===== config.mk =====
export PLATFORM = asap7
export DESIGN_NAME = ds_stream_rx
export DESIGN_NICKNAME = d
export VERILOG_FILES = /design/src/rtl/ds_stream_rx.sv
export SDC_FILE = /design/constraint.sdc
export NUM_CORES = 1
export LEC_CHECK = 0
export BUFFER_PORTS_ARGS = -buffer_cell BUFx2_ASAP7_75t_R
export CAP_MARGIN = 20
export CELL_PAD_IN_SITES_DETAIL_PLACEMENT = 1
export CELL_PAD_IN_SITES_GLOBAL_PLACEMENT = 2
export CORE_ASPECT_RATIO = 1.2
export CORE_MARGIN = 2.5
export CORE_UTILIZATION = 30
export CORNER = BC
export CTS_CLUSTER_DIAMETER = 20
export DETAILED_ROUTE_END_ITERATION = 10
export PLACE_DENSITY_LB_ADDON = 0.1
export REMOVE_ABC_BUFFERS = 1
export SYNTH_ARGS = -nofsm -noshare
export SYNTH_HDL_FRONTEND = slang
export SYNTH_SLANG_ARGS = --single-unit
export TNS_END_PERCENT = 10

===== constraint.sdc =====
# times in ps, capacitances in fF
create_clock -name clk -period 365 [get_ports clk]
set_clock_uncertainty 10 [all_clocks]
set_input_delay 18.25 -clock clk [delete_from_list [all_inputs] [get_ports clk]]
set_output_delay 18.25 -clock clk [all_outputs]
set_load 5 [all_outputs]

===== src/rtl/ds_stream_rx.sv =====
// Down-sampling receiver for a non-stalling memtile stream:
// skips a latency window, keeps beats on a 2-D stride grid, buffers in a FIFO.
module ds_stream_rx #(
  parameter int WIDTH      = 16,
  parameter int CNT_W      = 16,
  parameter int FIFO_DEPTH = 4
) (
  input  logic             clk,
  input  logic             rst,
  input  logic             flush,
  input  logic [CNT_W-1:0] cfg_start_skip,
  input  logic [CNT_W-1:0] cfg_range_0,
  input  logic [CNT_W-1:0] cfg_range_1,
  input  logic [CNT_W-1:0] cfg_stride_0,
  input  logic [CNT_W-1:0] cfg_stride_1,
  input  logic [WIDTH-1:0] data_in,
  input  logic             valid_in,
  output logic [WIDTH-1:0] data_out,
  output logic             valid_out,
  input  logic             ready_in,
  output logic             frame_done,
  output logic             overflow
);

  localparam int AW = $clog2(FIFO_DEPTH);
  localparam logic [AW:0] FULL_CNT = FIFO_DEPTH[AW:0];

  typedef enum logic {S_SKIP, S_RUN} state_t;

  state_t           state_q, state_d;
  logic [CNT_W-1:0] skip_q, skip_d;
  logic [CNT_W-1:0] x_q, x_d;
  logic [CNT_W-1:0] y_q, y_d;
  logic [CNT_W-1:0] px_q, px_d;
  logic [CNT_W-1:0] py_q, py_d;

  logic [CNT_W-1:0] s0m1, s1m1;
  logic             run, keep, x_last, y_last;
  logic             push, pop, full, wr_en;

  logic [WIDTH-1:0] mem_q [FIFO_DEPTH];
  logic [AW-1:0]    wr_q, rd_q;
  logic [AW:0]      cnt_q;
  logic             ovf_q;

  // A skip count already at target means this very beat belongs to RUN.
  always_comb begin
    s0m1    = (cfg_stride_0 == '0) ? '0 : cfg_stride_0 - CNT_W'(1);
    s1m1    = (cfg_stride_1 == '0) ? '0 : cfg_stride_1 - CNT_W'(1);
    run     = (state_q == S_RUN) || (skip_q == cfg_start_skip);
    keep    = (px_q == '0) && (py_q == '0);
    x_last  = (x_q == cfg_range_0);
    y_last  = (y_q == cfg_range_1);
    state_d = state_q;
    skip_d  = skip_q;
    x_d     = x_q;
    y_d     = y_q;
    px_d    = px_q;
    py_d    = py_q;
    if (state_q == S_SKIP) begin
      if (skip_q == cfg_start_skip) begin
        state_d = S_RUN;
      end else if (valid_in) begin
        skip_d = skip_q + CNT_W'(1);
      end
    end
    if (run && valid_in) begin
      if (x_last) begin
        x_d  = '0;
        px_d = '0;
        if (y_last) begin
          y_d  = '0;
          py_d = '0;
        end else begin
          y_d  = y_q + CNT_W'(1);
          py_d = (py_q == s1m1) ? '0 : py_q + CNT_W'(1);
        end
      end else begin
        x_d  = x_q + CNT_W'(1);
        px_d = (px_q == s0m1) ? '0 : px_q + CNT_W'(1);
      end
    end
  end

  always_ff @(posedge clk or posedge rst) begin
    if (rst) begin
      state_q <= S_SKIP;
      skip_q  <= '0;
      x_q     <= '0;
      y_q     <= '0;
      px_q    <= '0;
      py_q    <= '0;
    end else if (flush) begin
      state_q <= S_SKIP;
      skip_q  <= '0;
      x_q     <= '0;
      y_q     <= '0;
      px_q    <= '0;
      py_q    <= '0;
    end else begin
      state_q <= state_d;
      skip_q  <= skip_d;
      x_q     <= x_d;
      y_q     <= y_d;
      px_q    <= px_d;
      py_q    <= py_d;
    end
  end

  assign frame_done = run && valid_in && x_last && y_last && !flush && !rst;

  assign valid_out = (cnt_q != '0);
  assign full      = (cnt_q == FULL_CNT);
  assign push      = run && valid_in && keep;
  assign pop       = valid_out && ready_in;
  assign wr_en     = push && (!full || pop);
  assign data_out  = valid_out ? mem_q[rd_q] : '0;
  assign overflow  = ovf_q;

  always_ff @(posedge clk) begin
    if (wr_en) begin
      mem_q[wr_q] <= data_in;
    end
  end

  always_ff @(posedge clk or posedge rst) begin
    if (rst) begin
      wr_q  <= '0;
      rd_q  <= '0;
      cnt_q <= '0;
      ovf_q <= 1'b0;
    end else if (flush) begin
      wr_q  <= '0;
      rd_q  <= '0;
      cnt_q <= '0;
      ovf_q <= 1'b0;
    end else begin
      if (wr_en) begin
        wr_q <= wr_q + AW'(1);
      end
      if (pop) begin
        rd_q <= rd_q + AW'(1);
      end
      cnt_q <= cnt_q + (AW+1)'(wr_en) - (AW+1)'(pop);
      if (push && full && !pop) begin
        ovf_q <= 1'b1;
      end
    end
  end

endmodule


==> metrics.csv, run 1 <==
stage,metric,value,unit
status,outcome,"complete, no violations",
clocking,post-CTS sizing,0,
sta,Least-Margin Pin Slew,199.2,ps
sta,Tmin final,347.7,ps
synth,Gate Count Post-Synth,1099,
floorplan,full die area,737.6,µm²
floorplan,row cnt,89,
routing,total number of vias,10738,
flow_run,max_cap viols,0,
synth,register bit total from synthesis,153,
floorplan,IO Count,120,
synth,Yosys warning count,1,
critical_path,Worst Setup SP,skip_q[11],
place,placed inst area,162.5,µm²
floorplan,Vert. Die Dim,29.26,µm
place,hpwl dp,2851,µm
sta,post-route clock period utilization,95.26,%
routing,routed len/inst,2.395,µm
sta,max-slew violations,0,
synth,Most used DFF post-synth,DFFASRHQNx1,
min_path,Hold/Removal Path Class,input pin to async pin,
sta,final setup fails,0,
sta,RSZ-0062 raised after global routing,no,
synth,"top cells by area, synth","DFFASRHQNx1, DFFHQNx1, OA21x2, NAND2x1, XNOR2x2",
synth,most common library cells after synthesis,"NAND2x1, OA21x2, DFFASRHQNx1",
cells_and_area,area delta synth->final,19.81,%
critical_path,critical path startpoint category,flop,
global_routing,GRT Residual Overflow,0,
power,LEAKAGE,0.1082,µW
critical_path,kind of critical path,flop to flop,
clocking,Max Buffers Root-to-Sink,2,
cells_and_area,Fillers,2886,
critical_path,reg-to-reg startpoint,skip_q[11],
synth,most common cell in the netlist,NAND2x1,
critical_path,CP Data Arrival Time,388,ps
global_routing,GRT Total Usage,6.132,%
synth,Synth Cell Area,147.1,µm²
clocking,Root Buffer,BUFx8,
routing,1st-pass router iterations,4,
clocking,CTS tree,done,
global_routing,pin count of the biggest net entering global routing,90,
routing,drt via density,6.848,
critical_path,Worst setup endpoint,mem_q[3][14],
cells_and_area,share of layout cells above drive strength 1,43.09,%
critical_path,"setup slack, reg-to-reg",17,ps
power,Max rail drop VDD,4879,µV
place,gpl congestion,0.5442,
routing,DRC viols,0,
synth,syn avg cell area,0.1338,µm²
clocking,clock-pin slew on the worst setup and hold paths,11,ps
synth,largest area contributor in the netlist,DFFASRHQNx1,
power,Power Total,1825,µW
global_routing,global-route wire length before repair,5799,µm
sta,Max transition margin,37.77,%
synth,Netlist cell types,44,
routing,Post-DRT Antenna Nets,0,
routing,Iteration-0 DRC Markers,148,
sta,f_max,2876,MHz
floorplan,Die Width,25.21,µm
sta,WHS,0.1093,ps
cells_and_area,design area,176.2,µm²
global_routing,vias in the first global route,10454,
clocking,CTS Buf Count,17,
floorplan,Core Area,484.0,µm²
cells_and_area,count of nets after finishing,1479,
critical_path,Reg2Reg Depth,11,
synth,post-synthesis async set-or-reset flop share,58.17,%
clocking,worst skew pair latency,62,ps
floorplan,Initial Util,30.39,%
place,Buffers on Ports,119,
clocking,# Post-CTS Setup Buffers,0,
synth,share of the synthesized area in the top cell type,22.94,%
critical_path,"Max FO, Critical Path",9,
clocking,total clock sinks,153,
sta,Setup TNS,0,ps
critical_path,WP data required,405,ps
routing,final WL,3756,µm
critical_path,Worst R2R End,mem_q[3][14],
clocking,H-tree depth,4,
critical_path,crit end category,flop,
power,P per Cell Area,10350,mW/mm²
synth,sequential fraction of the synthesis area,35.62,%
sta,Hold Fails Final Rpt,0,
cells_and_area,n_diodes,0,
layer usage:
layer  track usage, %  routed length [µm]  part of all wire, %
M7                  0                   0                    0
M6                  0                   0                    0
M5              2.273                 168                  4.5
M4              1.681                 161                  4.3
M3              12.89                1918                   51
M2              12.87                1508                   40
placed cells by master (no fill, tap or decap), types with 10 or more instances in the layout:
cell type    instances
AND2x2              29
OR2x2               22
AOI21x1             10
OA211x2             41
OR4x1               29
BUFx3               29
DFFHQNx1            64
AND5x1              10
AND4x1              17
OAI21x1             42
AO21x2              15
OR3x1               61
BUFx16f             16
OA21x2             112
DFFASRHQNx1         89
AND3x1              41
NAND2x1            127
AO21x1              35
INVx1               87
OR5x1               22
TIEHIx1             89
NOR2x1              31
XNOR2x2             57
BUFx2              207
XOR2x2              36
worst max-delay path, stage by stage, from the launching register on:
cell,delay [ps]
DFFASRHQNx1,52
XNOR2x2,29
OR4x1,26
OR5x1,27
OA21x2,28
NOR2x1,27
NAND3x1,19
OR3x1,45
BUFx3,30
NAND2x1,10
OA21x2,16
BUFx2,12
state kept, by name, indices dropped and copies added, names as in the netlist:
name,count
mem_q,64
px_q,16
py_q,16
skip_q,16
x_q,16
y_q,16
cnt_q,3
rd_q,2
wr_q,2
overflow,1
state_q,1
report_power, final:
group	internal (µW)	total, µW	switching [µW]
sequential	488	505	16.9
combinational	243	518	276
clock	486	802	315
worst min-delay path by stage:
stage | startpoint | end | slack [ps] | depth (start not counted)
final | rst | y_q[15] | 0.1 | 6
after global routing | data_in[14] | mem_q[2][14] | 3 | 5
after CTS | data_in[6] | mem_q[2][6] | 0.3 | 5
after detailed placement | data_in[3] | mem_q[0][3] | 30 | 2
after global placement | data_in[1] | mem_q[0][1] | 30 | 2
after floorplan | flush | skip_q[9] | 4 | 1
cell families after synthesis:
kind of cell,count (synthesis),share of synthesized area (%)
fa+ha+maj,1,0.1388
buf+inv,158,6.482
flops,153,35.62
compound gates,290,21.91
xor+xnor,95,10.38
simple gates,401,25.44
other cells,1,0.02974
per-stage QoR:
| step | setup WS [ps] | instances | utilization (%) |
|---|---|---|---|
| 2_1_floorplan | 4.765 | 1118 | - |
| 3_3_place_gp | 29.99 | 1449 | 33.57 |
| 3_5_place_dp | 26.44 | 1449 | 33.57 |
| 4_1_cts | 17.13 | 1568 | 36.41 |
| 5_1_grt | 3.703 | 1568 | 36.41 |
| 6_report | 17.31 | 1568 | 36.41 |
cell type report:
| cell class | instances | area [µm²] | area share [%] |
|---|---|---|---|
| timing repair buffer | 240 | 18.28 | 10.37 |
| multi-input combinational | 787 | 85.12 | 48.30 |
| sequential | 153 | 52.40 | 29.73 |
| tap | 178 | 5.190 | 2.945 |
| clock inverter | 12 | 1.502 | 0.8521 |
| clock buffer | 20 | 5.934 | 3.367 |
| tie | 89 | 3.893 | 2.209 |
| inverter | 89 | 3.922 | 2.225 |
repair_timing:
action | 4_1_cts | 5_1_grt
endpoints found under the hold margin | 169 | 0
endpoints found under the setup margin | 0 | 0
hold buffers | 87 | 0
Power figures use the tool's default switching activity.
==> run 2: changes to the inputs <==
==> constraint.sdc (replaced) <==
# times in ps, capacitances in fF
create_clock -name clk -period 360 [get_ports clk]
set_clock_uncertainty 10 [all_clocks]
set_input_delay 18 -clock clk [delete_from_list [all_inputs] [get_ports clk]]
set_output_delay 18 -clock clk [all_outputs]
set_load 5 [all_outputs]
==> run 2 against run 1 <==
Against the previous run:
- sequential power is essentially flat
- first-iteration DRC count grew 6.8%
- die area is the same
- global-route usage grew 0.069 points
- clock power grew 11%
- utilization grew 0.27 points
- flip-flop and latch count is the same
- non-clock buffer count grew 5
- clock-buffer cell count grew 1
- power grew 5.8%
- critical path type unchanged
==> metrics.csv, run 2 (synthesis results as in run 1) <==
stage,metric,value,unit,change
status,outcome,"complete, no violations",,
routing,WL M4,157,µm,-2.5%
critical_path,WP data required,400,ps,-5 ps
clocking,worst skew pair latency,62,ps,about the same
routing,total number of vias,10766,,+0.26%
global_routing,global-route wire length before repair,5847,µm,+0.83%
routing,drt via density,6.844,,about the same
clocking,Max Buffers Root-to-Sink,2,,unchanged
global_routing,GRT Total Usage,6.200,%,+0.069 points
clocking,H-tree depth,4,,unchanged
cells_and_area,Fillers,2876,,-0.35%
cells_and_area,area delta synth->final,20.70,%,
cells_and_area,max FFs per register,64,,unchanged
routing,1st-pass router iterations,4,,unchanged
floorplan,Core Area,484.0,µm²,unchanged
cells_and_area,most frequent cells in the layout,"BUFx2, NAND2x1, OA21x2",,
cells_and_area,design area,177.5,µm²,+0.74%
critical_path,critical path startpoint category,flop,,
clocking,Root Buffer,BUFx8,,
place,gpl congestion,0.5465,,+0.42%
cells_and_area,count of nets after finishing,1484,,+0.34%
min_path,Worst Hold Launch,data_in[2],,
floorplan,Initial Util,30.39,%,unchanged
cells_and_area,"most common cell after layout, fill and taps aside",BUFx2,,
min_path,Hold/Removal Path Class,input pin to flop,,
routing,routed len/inst,2.406,µm,+0.45%
floorplan,Vert. Die Dim,29.26,µm,unchanged
place,hpwl dp,2847,µm,-0.13%
clocking,CTS tree,done,,
routing,Post-DRT Antenna Nets,0,,unchanged
clocking,CTS Buf Count,17,,unchanged
global_routing,pin count of the biggest net entering global routing,90,,unchanged
place,Buffers on Ports,119,,unchanged
place,placed inst area,162.6,µm²,about the same
floorplan,IO Count,120,,unchanged
critical_path,reg-to-reg startpoint,skip_q[8],,
routing,WL M3,1936,µm,+0.94%
sta,RSZ-0062 raised after global routing,no,,
power,Max rail drop VDD,4333,µV,-11%
sta,post-route clock period utilization,96.34,%,+1.1 points
sta,Max transition margin,37.05,%,-0.72 points
place,Placed Cells,1452,,+0.21%
floorplan,row cnt,89,,unchanged
global_routing,GRT Residual Overflow,0,,unchanged
power,LEAKAGE,0.1094,µW,+1.1%
clocking,clock-pin slew on the worst setup and hold paths,15,ps,+4 ps
cells_and_area,share of layout cells above drive strength 1,43.30,%,+0.20 points
routing,final WL,3785,µm,+0.77%
critical_path,"Max FO, Critical Path",32,,+23
sta,final setup fails,0,,unchanged
cells_and_area,n_diodes,0,,unchanged
clocking,# Post-CTS Setup Buffers,0,,unchanged
critical_path,CP Data Arrival Time,387,ps,about the same
cells_and_area,Largest Register,mem_q,,
global_routing,vias in the first global route,10594,,+1.3%
power,P per Cell Area,10880,mW/mm²,+5.0%
floorplan,Die Width,25.21,µm,unchanged
clocking,post-CTS sizing,0,,unchanged
critical_path,crit end category,flop,,
floorplan,full die area,737.6,µm²,unchanged
sta,Tmin final,346.8,ps,-0.8594 ps
sta,Hold Fails Final Rpt,0,,unchanged
routing,DRC viols,0,,unchanged
sta,f_max,2883,MHz,+0.25%
sta,Least-Margin Pin Slew,201.4,ps,+2.297 ps
routing,Iteration-0 DRC Markers,158,,+6.8%
routing,M2 wire length,1498,µm,-0.66%
sta,max-slew violations,0,,unchanged
critical_path,Worst Setup SP,skip_q[8],,
cells_and_area,fin util,36.68,%,+0.27 points
clocking,Post-CTS Hold Buffers,89,,+2.3%
critical_path,kind of critical path,flop to flop,,
clocking,total clock sinks,153,,unchanged
sta,WHS,1.749,ps,+1.639 ps
flow_run,max_cap viols,0,,unchanged
cells_and_area,Post-Layout Cell Count,1573,,+0.32%
==> run 2: path summary, 6_finish.rpt <==
check	slack, ps	end	cells after the start
worst max-delay path	13	mem_q[0][8]	11
worst max register to register	13	mem_q[0][8]	11
max in group asynchronous	264	x_q[14]	6
worst min register to register	34	y_q[14]	1
min in group asynchronous	5	y_q[15]	6
worst min-delay path	2	mem_q[0][2]	5
==> run 2: worst max-delay path, cell delays in order, from the launching register on <==
cell and delay (ps):
DFFASRHQNx1 54, XNOR2x2 30, OR4x1 22, OR5x1 26
OA21x2 27, NOR2x1 27, NAND3x1 26, OR3x1 27
BUFx6f 20, NAND2x1 16, OA21x2 17, BUFx2 12
==> run 2: layer usage <==
metal  up-vias  GRT usage, %  part of all wire, %
M1        4305             -                    -
M2        6078         12.86                   40
M3         275         13.11                   51
M4         102         1.433                  4.1
M5           6         2.645                  5.1
M6           0             0                    0
M7           -             0                    0
==> run 2: stage by stage <==
step	total power, µW	setup TNS (ps)	setup slack, ps
floorplan	890.4	-3.762	-0.2351
global placement	1045	0	25.45
detailed placement	1044	0	23.80
CTS	1959	0	15.03
global route	2000	0	1.038
finish	1931	0	13.17
==> run 2: power breakdown <==
group          switching [µW]  internal [µW]  leakage [µW]
registers                13.2            494        0.0168
clock network             334            559       0.00768
logic                     284            246        0.0849
total                     631           1300         0.109
==> run 2: area by class of cell <==
class	count	area, µm²	share of cell area [%]
clock buffer	21	6.648	3.745
inverter	89	3.922	2.209
timing repair buffer	245	18.57	10.46
multi-input combinational	787	85.12	47.94
tap	178	5.190	2.924
clock inverter	11	1.793	1.010
tie	89	3.893	2.193
sequential	153	52.40	29.51
